## src/rtl/rgb_pwm_gen.sv

```systemverilog
// Three-channel PWM generator for the RGB LED driver. Duty writes land in a
// shadow register and reach the active duties only at a PWM period boundary.
module rgb_pwm_gen #(
    parameter int PWM_BITS = 8,
    parameter int PRESCALE = 1
) (
    input  logic                i_clk,
    input  logic                i_rst,
    input  logic                i_wr_valid,
    output logic                o_wr_ready,
    input  logic [PWM_BITS-1:0] i_wr_r,
    input  logic [PWM_BITS-1:0] i_wr_g,
    input  logic [PWM_BITS-1:0] i_wr_b,
    input  logic                i_fade_en,
    output logic                o_r,
    output logic                o_g,
    output logic                o_b,
    output logic                o_period_start
);

    localparam int PS_W = (PRESCALE > 1) ? $clog2(PRESCALE) : 1;
    localparam logic [PS_W-1:0]     PS_LAST  = PS_W'(PRESCALE - 1);
    localparam logic [PWM_BITS-1:0] CNT_LAST = '1;

    logic [PS_W-1:0]     prescaler;
    logic [PWM_BITS-1:0] counter;
    logic                tick;
    logic                wrap;

    logic [PWM_BITS-1:0] active_r, active_g, active_b;
    logic [PWM_BITS-1:0] shadow_r, shadow_g, shadow_b;
    logic [PWM_BITS-1:0] step_r, step_g, step_b;
    logic                pending;
    logic                fade_done;

    // Move one LSB toward the target; equal values stay put, so the step can
    // never overshoot the target or run past either end of the range.
    function automatic logic [PWM_BITS-1:0] fade_step(
        input logic [PWM_BITS-1:0] cur,
        input logic [PWM_BITS-1:0] tgt
    );
        if (cur < tgt) begin
            return cur + PWM_BITS'(1);
        end else if (cur > tgt) begin
            return cur - PWM_BITS'(1);
        end else begin
            return cur;
        end
    endfunction

    assign tick = (prescaler == PS_LAST);
    assign wrap = tick && (counter == CNT_LAST);

    always_ff @(posedge i_clk) begin
        if (i_rst) begin
            prescaler <= '0;
            counter   <= '0;
        end else begin
            prescaler <= tick ? '0 : prescaler + PS_W'(1);
            if (tick) begin
                counter <= counter + PWM_BITS'(1);
            end
        end
    end

    always_comb begin
        step_r    = fade_step(active_r, shadow_r);
        step_g    = fade_step(active_g, shadow_g);
        step_b    = fade_step(active_b, shadow_b);
        fade_done = (step_r == shadow_r) && (step_g == shadow_g) && (step_b == shadow_b);
    end

    // Handshake: a write transfers on any clock edge where i_wr_valid and
    // o_wr_ready are both high; the master holds valid and data until then.
    // Ready is the inverse of the pending flop, so it never depends on valid.
    assign o_wr_ready = !pending;

    always_ff @(posedge i_clk) begin
        if (i_rst) begin
            pending  <= 1'b0;
            shadow_r <= '0;
            shadow_g <= '0;
            shadow_b <= '0;
            active_r <= '0;
            active_g <= '0;
            active_b <= '0;
        end else if (i_wr_valid && !pending) begin
            shadow_r <= i_wr_r;
            shadow_g <= i_wr_g;
            shadow_b <= i_wr_b;
            pending  <= 1'b1;
        end else if (wrap && pending) begin
            if (i_fade_en) begin
                active_r <= step_r;
                active_g <= step_g;
                active_b <= step_b;
                pending  <= !fade_done;
            end else begin
                active_r <= shadow_r;
                active_g <= shadow_g;
                active_b <= shadow_b;
                pending  <= 1'b0;
            end
        end
    end

    // Registered pins: one cycle from counter to LED enable, glitch-free.
    always_ff @(posedge i_clk) begin
        if (i_rst) begin
            o_r            <= 1'b0;
            o_g            <= 1'b0;
            o_b            <= 1'b0;
            o_period_start <= 1'b0;
        end else begin
            o_r            <= (counter < active_r);
            o_g            <= (counter < active_g);
            o_b            <= (counter < active_b);
            o_period_start <= wrap;
        end
    end

endmodule

```

## config.mk

```make
export PLATFORM = asap7
export DESIGN_NAME = rgb_pwm_gen
export DESIGN_NICKNAME = d
export VERILOG_FILES = /design/src/rtl/rgb_pwm_gen.sv
export SDC_FILE = /design/constraint.sdc
export NUM_CORES = 1
export LEC_CHECK = 0
export BUFFER_PORTS_ARGS = -buffer_cell BUFx2_ASAP7_75t_R
export CORE_AREA = 1 1 14.7 14.9
export CORNER = BC
export CTS_CLUSTER_SIZE = 40
export DETAILED_ROUTE_END_ITERATION = 7
export DIE_AREA = 0 0 15.7 15.9
export PLACE_DENSITY = 0.64
export SLEW_MARGIN = 20
export SYNTH_ARGS = -nofsm -noshare
export SYNTH_HDL_FRONTEND = slang
export SYNTH_SLANG_ARGS = --single-unit
```

## constraint.sdc

```tcl
# times in ps, capacitances in fF
create_clock -name i_clk -period 410 [get_ports i_clk]
set_clock_uncertainty 20 [all_clocks]
set_input_delay 41 -clock i_clk [delete_from_list [all_inputs] [get_ports i_clk]]
set_output_delay 41 -clock i_clk [all_outputs]
set_load 5 [all_outputs]
```

## asap7_excerpts/config.mk

```make
# Some lines of asap7/config.mk
# The design's config.mk overrides what is set with ?=.
export DONT_USE_CELLS          = *x1p*_ASAP7* *xp*_ASAP7*
export DONT_USE_CELLS          += SDF* ICG*
export IO_PLACER_H             ?= M4
export IO_PLACER_V             ?= M5
export MIN_ROUTING_LAYER       ?= M2
export MIN_CLK_ROUTING_LAYER   ?= M4
export MAX_ROUTING_LAYER       ?= M7
```

## asap7_excerpts/tech.lef

```lef
# Some lines of asap7/lef/asap7_tech_1x_201209.lef
LAYER M1
  TYPE ROUTING ;
  DIRECTION VERTICAL ;
  PITCH 0.036 ;
  WIDTH 0.018 ;
END M1
LAYER M2
  TYPE ROUTING ;
  DIRECTION HORIZONTAL ;
  WIDTH 0.018 ;
  PITCH 0.045 0.036 ;
END M2
LAYER M3
  TYPE ROUTING ;
  DIRECTION VERTICAL ;
  PITCH 0.036 ;
  WIDTH 0.018 ;
END M3
LAYER M4
  TYPE ROUTING ;
  DIRECTION HORIZONTAL ;
  PITCH 0.048 ;
  WIDTH 0.024 ;
END M4
LAYER M5
  TYPE ROUTING ;
  DIRECTION VERTICAL ;
  PITCH 0.048 ;
  WIDTH 0.024 ;
END M5
LAYER M6
  TYPE ROUTING ;
  DIRECTION HORIZONTAL ;
  PITCH 0.064 ;
  WIDTH 0.032 ;
END M6
LAYER M7
  TYPE ROUTING ;
  DIRECTION VERTICAL ;
  PITCH 0.064 ;
  WIDTH 0.032 ;
  TYPE ROUTING ;
  DIRECTION VERTICAL ;
END M7
# Some lines of asap7/lef/asap7sc7p5t_28_R_1x_220121a.lef
SITE asap7sc7p5t
  CLASS CORE ;
  SIZE 0.054 BY 0.270 ;
END asap7sc7p5t
```

## asap7_excerpts/setRC.tcl

```tcl
# Some lines of asap7/setRC.tcl
# Resistance in kohm and capacitance in fF, per um of wire. Final timing uses extracted values instead.
set_layer_rc -layer M2 -resistance 4.62311E-02 -capacitance 1.84542E-01
set_layer_rc -layer M3 -resistance 3.63251E-02 -capacitance 1.53955E-01
set_layer_rc -layer M4 -resistance 2.03083E-02 -capacitance 1.89434E-01
set_layer_rc -layer M5 -resistance 1.93005E-02 -capacitance 1.71593E-01
set_layer_rc -layer M6 -resistance 1.18619E-02 -capacitance 1.76146E-01
set_layer_rc -layer M7 -resistance 1.25311E-02 -capacitance 1.47030E-01
set_wire_rc -signal -resistance 3.23151E-02 -capacitance 1.73323E-01
set_wire_rc -clock -resistance 5.13971E-02 -capacitance 1.44549E-01
```

## asap7_excerpts/cells.lib

```liberty
/* Parts of the Liberty data used for synthesis and timing (excerpt, values as in the source).
   Cells: for some kinds of gate, the type with the most instances after synthesis (run 1). It also
   covers part of the worst setup path after synthesis (run 1). Delay tables are given for some arcs
   of that path. Where several tables fit an arc's edges, the slowest sets its delay; tables that
   set no delay on this path are left out. Further tables are examples, with their first few index
   points only. All files have the units and conditions of the first. Everything else is left out.
   */
/* asap7/lib/NLDM/asap7sc7p5t_AO_RVT_FF_nldm_211120.lib.gz */
library (asap7sc7p5t_AO_RVT_FF_nldm_211120) {
  delay_model : table_lookup;
  capacitive_load_unit (1,ff);
  leakage_power_unit : "1pW";
  time_unit : "1ps";
  voltage_unit : "1V";
  nom_temperature : 0;
  nom_voltage : 0.77;
  operating_conditions (PVT_0P77V_0C) {
    process : 1;
    temperature : 0;
    voltage : 0.77;
  }
  lu_table_template (delay_template_7x7_x1) {
    variable_1 : input_net_transition;
    variable_2 : total_output_net_capacitance;
  }
  cell (AO32x2_ASAP7_75t_R) {
    area : 0.13122;
    pin (Y) {
      direction : output;
      function : "(A1 * A2 * A3) + (B1 * B2)";
      timing () {
        related_pin : "A3";
        timing_sense : positive_unate;
        timing_type : combinational;
        when : "(A1 * A2 * !B1 * !B2)";
        cell_rise (delay_template_7x7_x1) {
          index_1 ("5, 10, 20, 40, 80, 160, 320");
          index_2 ("1.44, 2.88, 5.76, 11.52, 23.04, 46.08, 92.16");
          values ( \
            "21.0673, 23.9429, 28.736, 37.0907, 52.6602, 83.1325, 143.835", \
            "21.8023, 24.6861, 29.4702, 37.8211, 53.4022, 83.8771, 144.582", \
            "23.128, 26.0071, 30.7904, 39.133, 54.7034, 85.1796, 145.884", \
            "25.2243, 28.1367, 32.9186, 41.3032, 56.8873, 87.3667, 148.066", \
            "28.528, 31.5305, 36.444, 44.884, 60.57, 91.1055, 151.828", \
            "32.7503, 35.8882, 40.9344, 49.5527, 65.2804, 95.9359, 156.623", \
            "37.1545, 40.6041, 46.0113, 54.8575, 70.773, 101.368, 162.143" \
          );
        }
      }
    }
    pin (A1) {
      direction : input;
      capacitance : 0.561922;
    }
    pin (A2) {
      direction : input;
      capacitance : 0.469544;
    }
    pin (A3) {
      direction : input;
      capacitance : 0.517215;
    }
    pin (B1) {
      direction : input;
      capacitance : 0.487359;
    }
    pin (B2) {
      direction : input;
      capacitance : 0.443631;
    }
  }
}
/* asap7/lib/NLDM/asap7sc7p5t_INVBUF_RVT_FF_nldm_220122.lib.gz */
library (asap7sc7p5t_INVBUF_RVT_FF_nldm_211120) {
  cell (BUFx2_ASAP7_75t_R) {
    area : 0.0729;
    leakage_power () {
      value : 86.9786;
    }
    pin (Y) {
      direction : output;
      function : "A";
    }
    pin (A) {
      direction : input;
      capacitance : 0.577042;
    }
  }
  cell (INVx1_ASAP7_75t_R) {
    area : 0.04374;
    leakage_power () {
      value : 32.6162;
    }
    pin (Y) {
      direction : output;
      function : "!A";
    }
    pin (A) {
      direction : input;
      capacitance : 0.683716;
    }
  }
}
/* asap7/lib/NLDM/asap7sc7p5t_OA_RVT_FF_nldm_211120.lib.gz */
library (asap7sc7p5t_OA_RVT_FF_nldm_211120) {
  lu_table_template (delay_template_7x7_x1) {
    variable_1 : input_net_transition;
    variable_2 : total_output_net_capacitance;
  }
  cell (OA211x2_ASAP7_75t_R) {
    area : 0.11664;
    pin (Y) {
      direction : output;
      function : "(A1 * B * C) + (A2 * B * C)";
      timing () {
        related_pin : "C";
        timing_sense : positive_unate;
        timing_type : combinational;
        when : "(A1 * A2 * B)";
        cell_fall (delay_template_7x7_x1) {
          index_1 ("5, 10, 20, 40, 80, 160, 320");
          index_2 ("1.44, 2.88, 5.76, 11.52, 23.04, 46.08, 92.16");
          values ( \
            "27.1437, 30.0481, 34.6625, 42.3958, 56.3538, 83.3534, 137.074", \
            "28.6706, 31.5883, 36.2155, 43.9349, 57.895, 84.929, 138.605", \
            "31.9513, 34.8739, 39.486, 47.2416, 61.2327, 88.2592, 141.959", \
            "39.046, 41.9706, 46.5695, 54.2892, 68.2576, 95.2904, 148.977", \
            "51.105, 54.2167, 59.0118, 66.8086, 80.8461, 107.709, 161.442", \
            "68.6112, 72.0345, 77.2663, 85.5249, 99.8177, 126.838, 180.398", \
            "94.7547, 98.6063, 104.514, 113.382, 128.08, 155.176, 208.584" \
          );
        }
      }
    }
    pin (A1) {
      direction : input;
      capacitance : 0.541166;
    }
    pin (A2) {
      direction : input;
      capacitance : 0.570419;
    }
    pin (B) {
      direction : input;
      capacitance : 0.437017;
    }
    pin (C) {
      direction : input;
      capacitance : 0.447261;
    }
  }
  cell (OA21x2_ASAP7_75t_R) {
    area : 0.10206;
    leakage_power () {
      value : 118.393;
    }
    pin (Y) {
      direction : output;
      function : "(A1 * B) + (A2 * B)";
    }
    pin (A1) {
      direction : input;
      capacitance : 0.618357;
    }
    pin (A2) {
      direction : input;
      capacitance : 0.64849;
    }
    pin (B) {
      direction : input;
      capacitance : 0.636321;
    }
  }
}
/* asap7/lib/NLDM/asap7sc7p5t_SIMPLE_RVT_FF_nldm_211120.lib.gz */
library (asap7sc7p5t_SIMPLE_RVT_FF_nldm_250407) {
  power_lut_template (power_template_7x7) {
    variable_1 : input_transition_time;
    variable_2 : total_output_net_capacitance;
  }
  cell (NAND2x1_ASAP7_75t_R) {
    area : 0.08748;
    cell_leakage_power : 73.0228;
    leakage_power () {
      value : 73.0228;
    }
    pin (Y) {
      direction : output;
      function : "(!A) + (!B)";
      internal_power () {
        related_pin : "B";
        rise_power (power_template_7x7) {
          index_1 ("5, 10");
          index_2 ("0.72, 1.44");
          values ( \
            "0.258992, 0.283162", \
            "0.236216, 0.257186" \
          );
        }
      }
    }
    pin (A) {
      direction : input;
      capacitance : 1.07898;
    }
    pin (B) {
      direction : input;
      capacitance : 1.08055;
    }
  }
}
/* asap7/lib/NLDM/asap7sc7p5t_SEQ_RVT_FF_nldm_220123.lib */
library (asap7sc7p5t_SEQ_RVT_FF_nldm_220123) {
  power_lut_template (passive_power_template_7x1) {
    variable_1 : input_transition_time;
  }
  cell (DFFHQNx1_ASAP7_75t_R) {
    area : 0.2916;
    leakage_power () {
      value : 150.698;
    }
    pin (QN) {
      direction : output;
      function : "IQN";
    }
    pin (CLK) {
      direction : input;
      capacitance : 0.52201;
      internal_power () {
        when : "(!D * !QN)";
        fall_power (passive_power_template_7x1) {
          index_1 ("5, 10");
          values ( \
            "0.729938, 0.724046" \
          );
        }
      }
    }
    pin (D) {
      direction : input;
      capacitance : 0.62135;
    }
    ff (IQN,IQNN) {
      clocked_on : "CLK";
      next_state : "!D";
    }
  }
}
```

; Use of the excerpt's cells after synthesis (run 1)
[synth_cells_by_type]
columns = lib_cell, n, total_area_um2
row1 = DFFHQNx1, 62, 18.079
row2 = NAND2x1, 56, 4.899
row3 = OA21x2, 44, 4.491
row4 = INVx1, 38, 1.662
row5 = OA211x2, 35, 4.082
row6 = BUFx2, 31, 2.260
row7 = AO32x2, 1, 0.131
row8 = types not in the excerpt (37), 328, 37.514
row9 = all cells, 595, 73.119

; Slew, load and delay along the worst setup path after synthesis (run 1)
; No wires, ideal clock.
[synth_launch]
kind = register to register
launch_clk_at_ps = 0.0
[synth_path_arcs]
columns = lib_cell, arc, edge_in_out, input_transition_ps, fanout, load_cap_fF, cell_delay_ps
row1 = DFFHQNx1, CLK -> QN, rise -> fall, 0.0, 7, 5.03, 46.7
row2 = INVx1, A -> Y, fall -> rise, 34.8, 4, 3.83, 22.9
row3 = AO211x2, A2 -> Y, rise -> rise, 30.1, 1, 0.52, 23.0
row4 = AO32x2, A3 -> Y, rise -> rise, 7.2, 4, 3.69, 25.6
row5 = AOI211x1, A2 -> Y, rise -> fall, 17.9, 5, 3.77, 27.9
row6 = AO32x1, A3 -> Y, fall -> fall, 44.0, 3, 3.21, 37.8
row7 = XNOR2x1, B -> Y, fall -> fall, 20.7, 1, 0.53, 17.1
row8 = AO221x1, C -> Y, fall -> fall, 9.8, 1, 0.61, 21.7
row9 = OR4x1, B -> Y, fall -> fall, 8.3, 1, 0.52, 23.6
row10 = OR5x1, B -> Y, fall -> fall, 8.9, 1, 0.44, 27.1
row11 = OA211x2, C -> Y, fall -> fall, 9.8, 1, 0.62, 26.9
[synth_capture]
arrival_ps = 300.4
required_ps = 379.9
path_slack_ps = 79.5

==> results of run 1 <==
path summary, 6_finish.rpt:
check / from / endpoint / slack, ps / cells after the start
worst max-delay path: active_r[3]$_SDFFE_PP0P_ / pending$_SDFFE_PP0P_ / 46 / 10
worst min-delay path: i_wr_b[2] / shadow_b[2]$_SDFFE_PP0P_ / 4 / 3
worst max register to register: active_r[3]$_SDFFE_PP0P_ / pending$_SDFFE_PP0P_ / 46 / 10
worst min register to register: active_r[5]$_SDFFE_PP0P_ / active_r[5]$_SDFFE_PP0P_ / 32 / 1
report_power, final:
group          leakage [nW]  switching [mW]  internal (mW)
Clock                  1.32          0.0836         0.0969
Sequential             10.1          0.0162          0.237
Combinational          43.9          0.0790         0.0985
Total                  55.3           0.179          0.433
worst max-delay path, cell delays in order (launching register included):
cell and delay, ps:
DFFHQNx1 64, INVx2 20, AO22x1 24, AO32x2 31, AO21x1 39, AO32x1 43
XNOR2x1 18, AO221x1 22, OR4x1 24, OR5x1 28, OA211x2 27
sequential cells by signal (all words and copies together) (netlist names), 8 cells and up:
signal    count
shadow_g      8
shadow_b      8
shadow_r      8
active_r      8
active_b      8
counter       8
active_g      8
routing by layer:
| layer | up-vias | routed length, um | global-route usage |
|---|---|---|---|
| M7 | - | 0 | 0 |
| M6 | 0 | 0 | 0 |
| M5 | 0 | 33 | 0.01883 |
| M4 | 43 | 121 | 0.02139 |
| M3 | 283 | 871 | 0.1792 |
| M2 | 3024 | 635 | 0.1781 |
| M1 | 2137 | - | - |
area by class of cell:
class	count	area (sq um)	share of cell area
multi-input cells	449	49.82	0.6275
flip-flops and latches	62	18.08	0.2277
repair buffers	65	4.870	0.06134
well taps	102	2.974	0.03747
inverters	43	1.954	0.02461
clock buffers	14	1.648	0.02075
tie cells	1	0.04374	0.0005510
cells in the mapped netlist (2+ instances only):
| library cell | number | share of area |
|---|---|---|
| NAND3x1 | 3 | 0.0066 |
| AO22x1 | 13 | 0.023 |
| AOI21x1 | 7 | 0.011 |
| INVx1 | 38 | 0.023 |
| OR4x1 | 10 | 0.014 |
| BUFx3 | 6 | 0.0072 |
| NOR2x1 | 29 | 0.035 |
| NOR3x1 | 3 | 0.0066 |
| MAJx2 | 22 | 0.039 |
| OA22x2 | 6 | 0.012 |
| AO211x2 | 2 | 0.0064 |
| AOI211x1 | 5 | 0.012 |
| BUFx6f | 3 | 0.0060 |
| OAI21x1 | 12 | 0.019 |
| AND2x2 | 25 | 0.030 |
| OR2x2 | 28 | 0.033 |
| OA211x2 | 35 | 0.056 |
| DFFHQNx1 | 62 | 0.25 |
| AND4x1 | 4 | 0.0056 |
| OA21x2 | 44 | 0.061 |
| OR3x1 | 27 | 0.032 |
| XOR2x2 | 15 | 0.033 |
| XNOR2x2 | 29 | 0.064 |
| AO21x1 | 24 | 0.029 |
| NAND2x1 | 56 | 0.067 |
| XNOR2x1 | 6 | 0.014 |
| AND3x1 | 19 | 0.023 |
| AO221x1 | 4 | 0.0080 |
| BUFx2 | 31 | 0.031 |
| AO32x1 | 7 | 0.011 |
| INVx2 | 5 | 0.0040 |
| OR5x1 | 3 | 0.0048 |
kinds of logic after synthesis:
group / after synthesis / share of synthesized area
AND/OR/NAND/NOR: 210 / 0.2628
AO/OA/AOI/OAI: 166 / 0.2658
buffers and inverters: 83 / 0.07079
flip-flops: 62 / 0.2473
XOR/XNOR: 51 / 0.1133
adder cells (fa/ha/maj): 22 / 0.03948
other: 1 / 0.0005982
metrics by stage:
step                  util  cell area (sq um)  setup slack, ps
floorplan                -              73.12            79.53
CTS                 0.4220              79.39            48.74
finish              0.4220              79.39            45.98
global placement    0.4039              75.99            48.40
global route        0.4220              79.39            36.81
detailed placement  0.4039              75.99            44.54
repair_timing:
| action | in CTS | in global routing |
|---|---|---|
| endpoints found under the hold margin | 24 | 0 |
| hold buffers | 24 | 0 |
| setup buffers | 0 | 0 |
==> results.cfg, run 1 <==
[run_status]
status = finished clean

[cts]
cts_resized = 0
clkLatencyLatePin_ps = 48
clk_root_buffer_cell = BUFx4
clk_pin_slew_ps = 17
htreeDepth = 3
cts_sinks = 62
tritoncts.num_buffers = 9
cts_buffer_depth = 2
cts_tree = built

[yosys]
synthCells = 595
synthFlopType = DFFHQNx1
yosys.cell_types.count = 44
ys_warn_count = 1
synthArstFlopShare = 0
ys_seq_area_frac = 0.2473
syn_area_sq_um = 73.12
ys_ff_latch = 62
syn_avg_cell_area_sq_um = 0.1229
syn-num-nets = 623

[sta]
period_share = 0.8879
grt_setup_unrepaired = false
fmax_mhz = 2747
drv_slew = 0
min_period_ps = 364.0
max_slew_margin = 0.5172
holdWs_ps = 3.936
setup_violations = 0
tns_ps = 0
hold_viol = 0
tightest_slew_ps = 154.5

[route]
wl_um = 1662
drc = 0
num_vias = 5487
dr.pass1.iters = 4
viasPerCell = 7.455
wl_per_cell_um = 2.258
drtIter0Drc = 89
ant_nets = 0

[final_layout]
layout_commonest_cell = DFFHQNx1
layout-drive-gt1-share = 0.4669
synthToLayoutAreaGrowth_pct = 8.574
nNetsFinal = 659
fillCellCount = 917
fin_cells = 736
antenna_cells = 0
layout_common_cells = 62 x DFFHQNx1, 58 x BUFx2, 56 x NAND2x1, 44 x OA21x2, 38 x INVx1

[critical_path]
cp-start-kind = flip-flop
arrival_ps = 389
critical_path_class = flip-flop to flip-flop
required_ps = 435
setup.worst_path.end_class = flip-flop
crit_path_max_fanout = 11

[placed_design]
gp_congestion = 0.6003
port_buffers = 32
dp.cells = 698
dp_hpwl_um = 1180

[power_and_ir_drop]
ir_drop_uv = 2243
totalPowerFinal_uw = 611.6
leakage_nw = 55.30
p_per_area_nw_per_um2 = 7704

[floorplan]
coreArea_sq_um = 188.1
die_h_um = 15.90
dieArea_sq_um = 249.6
start_util = 0.3887
ios = 33
rows = 51
die_x_um = 15.70

[global_routing]
grt_overflow = 0
grt_max_degree = 49
grt_pass1_vias = 5167
grt_pass1_wl_um = 2579
grt_util_all_layers = 0.08260

[flow_run]
max_cap_violations = 0

[hold_path]
min_path_type = input pin to flip-flop
No activity file was read; power rests on OpenSTA's default activity.
==> run 2: changes to the inputs <==
--- a/config.mk
+++ b/config.mk
@@ -8,11 +8,12 @@
 export BUFFER_PORTS_ARGS = -buffer_cell BUFx2_ASAP7_75t_R
 export CORE_AREA = 1 1 14.7 14.9
 export CORNER = BC
+export CTS_BUF_LIST = BUFx4_ASAP7_75t_R
 export CTS_CLUSTER_SIZE = 40
 export DETAILED_ROUTE_END_ITERATION = 7
 export DIE_AREA = 0 0 15.7 15.9
-export PLACE_DENSITY = 0.64
 export SLEW_MARGIN = 20
 export SYNTH_ARGS = -nofsm -noshare
 export SYNTH_HDL_FRONTEND = slang
 export SYNTH_SLANG_ARGS = --single-unit
+export TNS_END_PERCENT = 100
==> results.cfg, run 2 (synthesis gave the netlist of run 1 again) <==
[run_status]
status = finished clean

[power_and_ir_drop]
leakage_nw = 55.46
ir_drop_uv = 1874
p_per_area_nw_per_um2 = 7488

[global_routing]
grt_overflow = 0
grt_use_m2 = 0.1841
grt_pass1_vias = 5136
grt_max_degree = 44
m4_usage = 0.01632
top_usage_layer = M2
m3_usage = 0.1663
grt_pass1_wl_um = 2541
grt_util_all_layers = 0.08090

[sta]
setup_violations = 0
grt_setup_unrepaired = false
min_period_ps = 364.7
fmax_mhz = 2742
period_share = 0.8896
tightest_slew_ps = 150.8
max_slew_margin = 0.5288
drv_slew = 0
tns_ps = 0
hold_viol = 0
holdWs_ps = 3.045

[floorplan]
rows = 51
coreArea_sq_um = 188.1
die_x_um = 15.70
start_util = 0.3887
ios = 33
dieArea_sq_um = 249.6
die_h_um = 15.90

[critical_path]
crit_path_max_fanout = 11
r2r_setup_slack_ps = 45
r2r-end = pending$_SDFFE_PP0P_
required_ps = 436
cp-start-kind = flip-flop
setup.worst_path.end_class = flip-flop
ff2ff_path_depth = 10
timing.rr.start = active_r[3]$_SDFFE_PP0P_
setup.worst_path.end = pending$_SDFFE_PP0P_
arrival_ps = 391
critical_path_class = flip-flop to flip-flop
critPathLaunch = active_r[3]$_SDFFE_PP0P_

[route]
num_vias = 5438
dr.pass1.iters = 4
wl_um = 1617
wl_per_cell_um = 2.176
viasPerCell = 7.319
ant_nets = 0
drc = 0
drtIter0Drc = 101

[final_layout]
postLayoutCoreUtil = 0.4237
nNetsFinal = 664
antenna_cells = 0
synthToLayoutAreaGrowth_pct = 9.013
layout_commonest_cell = DFFHQNx1
layout_common_cells = 62 x DFFHQNx1, 59 x BUFx2, 56 x NAND2x1, 44 x OA21x2, 38 x INVx1
layout-drive-gt1-share = 0.4727

[hold_path]
min_path_type = input pin to flip-flop

[placed_design]
gp_congestion = 0.6004
dp_hpwl_um = 1162
port_buffers = 32

[cts]
clk_root_buffer_cell = BUFx4
clk_pin_slew_ps = 19
cts_resized = 0
htreeDepth = 3
hold_buffers = 24
clkLatencyLatePin_ps = 48
cts_sinks = 62
tritoncts.num_buffers = 9
cts_buffer_depth = 2
cts_setup_buffers = 0
cts_tree = built

[flow_run]
max_cap_violations = 0
[run 2: cell type report]
cell class | instances | area (sq um)
Multi-Input combinational cell | 449 | 49.82
Inverter | 43 | 1.954
Clock buffer | 9 | 0.9185
Tie cell | 1 | 0.04374
Clock inverter | 7 | 0.5978
Tap cell | 102 | 2.974
Sequential cell | 62 | 18.08
Fill cell | 1004 | 108.4
Timing Repair Buffer | 70 | 5.322
[run 2: where the power goes]
part / leakage, nW / switching [mW] / total [mW] / internal (mW)
Clock: 1.13 / 0.102 / 0.165 / 0.0632
Combinational: 44.2 / 0.0799 / 0.180 / 0.0996
Sequential: 10.1 / 0.0156 / 0.252 / 0.237
[run 2: stage by stage]
| step | total power, mW | area, sq um | setup WS, ps | instances |
|---|---|---|---|---|
| floorplan | 0.4141 | 73.12 | 79.53 | 595 |
| global placement | 0.4333 | 76.22 | 48.25 | 700 |
| global route | 0.6155 | 79.71 | 36.62 | 743 |
| detailed placement | 0.4340 | 76.22 | 45.05 | 700 |
| CTS | 0.5988 | 79.49 | 48.19 | 740 |
| finish | 0.5969 | 79.71 | 45.27 | 743 |
[run 2: worst max-delay path, cell delays in order (launching register included)]
cell	delay, ps
DFFHQNx1	65
INVx2	20
AO22x1	25
AO32x2	31
AO21x1	38
AO32x1	42
XNOR2x1	18
AO221x1	22
OR4x1	24
OR5x1	28
OA211x2	27
[run 2: worst min-delay path by stage]
| stage | slack (ps) | cells past startpoint | to | from |
|---|---|---|---|---|
| 2_1_floorplan | 27 | 1 | active_r[5]$_SDFFE_PP0P_ | active_r[5]$_SDFFE_PP0P_ |
| 3_3_place_gp | 30 | 1 | active_r[5]$_SDFFE_PP0P_ | active_r[5]$_SDFFE_PP0P_ |
| 3_5_place_dp | 30 | 1 | active_r[5]$_SDFFE_PP0P_ | active_r[5]$_SDFFE_PP0P_ |
| 4_1_cts | 1 | 3 | shadow_g[0]$_SDFFE_PP0P_ | i_wr_g[0] |
| 5_1_grt | 0.1 | 3 | shadow_b[7]$_SDFFE_PP0P_ | i_wr_b[7] |
| 6_report | 3 | 3 | shadow_g[0]$_SDFFE_PP0P_ | i_wr_g[0] |
[run 2: layer usage]
layer  routed length, um  up-vias
M2                   665     2989
M7                     0        -
M6                     0        0
M4                   109       40
M5                    42        0
M1                     -     2153
M3                   800      256
==> run 3: changes to the inputs <==
--- a/config.mk
+++ b/config.mk
@@ -5,13 +5,14 @@
 export SDC_FILE = /design/constraint.sdc
 export NUM_CORES = 1
 export LEC_CHECK = 0
+export ABC_AREA = 1
 export BUFFER_PORTS_ARGS = -buffer_cell BUFx2_ASAP7_75t_R
-export CORE_AREA = 1 1 14.7 14.9
+export CORE_AREA = 1 1 15.8 16
 export CORNER = BC
 export CTS_BUF_LIST = BUFx4_ASAP7_75t_R
 export CTS_CLUSTER_SIZE = 40
 export DETAILED_ROUTE_END_ITERATION = 7
-export DIE_AREA = 0 0 15.7 15.9
+export DIE_AREA = 0 0 16.8 17
 export SLEW_MARGIN = 20
 export SYNTH_ARGS = -nofsm -noshare
 export SYNTH_HDL_FRONTEND = slang
==> results.cfg, run 3 <==
[cts]
htreeDepth = 3
tritoncts.num_buffers = 9
clkLatencyLatePin_ps = 49
cts_buffer_depth = 2
cts_tree = built
cts_sinks = 62
clk_pin_slew_ps = 19
cts_setup_buffers = 0
clk_root_buffer_cell = BUFx4

[route]
m2_length_um = 724
viasPerCell = 6.566
drtIter0Drc = 81
wl_um = 1633
ant_nets = 0
drc = 0
m4RoutedLength_um = 91
num_vias = 5916
dr.pass1.iters = 4
dr_wl_m3_um = 787
wl_per_cell_um = 1.812
topRoutingLayerUsed = M5

[global_routing]
grt_util_all_layers = 0.07273
grt_max_degree = 50
grt_overflow = 0
grt_pass1_wl_um = 2682
grt_pass1_vias = 5545

[run_status]
status = finished clean

[sta]
fmax_mhz = 3011
hold_viol = 0
setup_violations = 0
grt_setup_unrepaired = false
drv_slew = 0
min_period_ps = 332.1
tns_ps = 0
period_share = 0.8101
tightest_slew_ps = 166.1
max_slew_margin = 0.4809

[final_layout]
postLayoutCoreUtil = 0.4116
layout-drive-gt1-share = 0.2908
fin_cells = 901
nNetsFinal = 814
layout_commonest_cell = INVx1
synthToLayoutAreaGrowth_pct = 4.728
antenna_cells = 0
layout_common_cells = 124 x INVx1, 96 x NAND2x1, 80 x NOR2x1, 62 x DFFHQNx1, 48 x AOI21x1

[yosys]
yosysTopAreaCell = DFFHQNx1
ys_top_cells_by_count = 124 x INVx1, 96 x NAND2x1, 80 x NOR2x1
ys_warn_count = 1
ys_ff_latch = 62
synthCells = 775
syn_area_sq_um = 86.04
synth_area_leaders = DFFHQNx1 21%, NAND2x1 9.8%, NOR2x1 8.1%
yosys.cell_types.count = 39
syn-num-nets = 803
synthArstFlopShare = 0
ys_seq_area_frac = 0.2101
synth_top_area_share = 0.2101
synth_most_common_cell = INVx1
syn_avg_cell_area_sq_um = 0.1110
synthFlopType = DFFHQNx1

[floorplan]
die_h_um = 17
start_util = 0.3930
dieArea_sq_um = 285.6
ios = 33
coreArea_sq_um = 218.9
die_x_um = 16.80
rows = 55

[critical_path]
setup.worst_path.end_class = flip-flop
arrival_ps = 351
critical_path_class = flip-flop to flip-flop
required_ps = 429
max_stage_delay_ps = 65
crit_buf_inv = 2
critPathTopFamily = simple AND/OR/NAND/NOR gates
cp-start-kind = flip-flop
slowest_stage = DFFHQNx1
worstPathCellList = XOR2x2 -> NOR2x1 -> INVx2 -> NOR2x2 -> AOI21x1 -> NAND2x1 -> INVx1 -> NOR2x1 -> NAND2x1 -> AOI21x1 -> NAND3x1 -> NOR2x1 -> NAND2x1 -> OAI21x1 -> AOI21x1
crit_path_max_fanout = 11

[power_and_ir_drop]
leakage_nw = 61.28
ir_drop_uv = 1942
totalPowerFinal_uw = 625.7
p_per_area_nw_per_um2 = 6944

[hold_path]
min_path_type = input pin to flip-flop

[flow_run]
max_cap_violations = 0

[placed_design]
port_buffers = 32
dp.cells = 882
dp_hpwl_um = 1194
gp_congestion = 0.5406
run 3: through the flow:
step	instance area [sq um]	hold slack, ps	worst slack (ps)
floorplan	86.04	25.83	112.0
global placement	88.41	30.87	80.91
CTS	90.10	2.267	76.68
detailed placement	88.41	30.53	77.36
finish	90.10	2.913	77.87
global route	90.10	0.8573	61.34
run 3: layout make-up:
class	instances	area, sq um
inverters	135	6.094
repair buffers	40	2.989
flip-flops and latches	62	18.08
tie cells	1	0.04374
well taps	110	3.208
multi-input cells	537	58.22
fillers	1216	128.8
clock inverters	6	0.4520
clock buffers	10	1.021
run 3: where the power goes:
group / switching [mW] / total, mW / internal [mW]
registers: 0.0105 / 0.247 / 0.236
logic: 0.128 / 0.216 / 0.0878
clock network: 0.0977 / 0.163 / 0.0653
run 3: kinds of logic after synthesis:
family | after synthesis | synth area share
simple gates | 257 | 0.2849
fa+ha+maj | 9 | 0.01373
compound gates | 221 | 0.2832
other cells | 1 | 0.0005084
xor+xnor | 50 | 0.09490
flops | 62 | 0.2101
buf+inv | 175 | 0.1127
run 3: path summary, 6_finish.rpt:
check                           start                        to  slack [ps]  cells after the start
max          active_r[5]$_SDFFE_PP0P_      pending$_SDFFE_PP0P_          78                     15
min reg2reg   counter[4]$_SDFFE_PP0N_   counter[4]$_SDFFE_PP0N_          31                      1
min                         i_wr_b[7]  shadow_b[7]$_SDFFE_PP0P_           3                      4
max reg2reg  active_r[5]$_SDFFE_PP0P_      pending$_SDFFE_PP0P_          78                     15
run 3: layer usage:
layer,vias to the layer above,track usage
M1,2482,-
M2,3224,0.1759
M3,181,0.1443
M4,29,0.01911
M5,0,0.01384
M6,0,0
M7,-,0
run 3: repair_timing:
item / in CTS / in global routing
hold buffers: 3 / 0
endpoints found under the setup margin: 0 / 0
endpoints found under the hold margin: 6 / 0
resized for setup: 0 / 0
run 3: worst reg2reg max path: cells and delay by family, from the launching register on:
family / cells / stage delay [ps]
simple gates: 8 / 100
compound gates: 4 / 75
flops: 1 / 65
xor+xnor: 1 / 38
buf+inv: 2 / 24
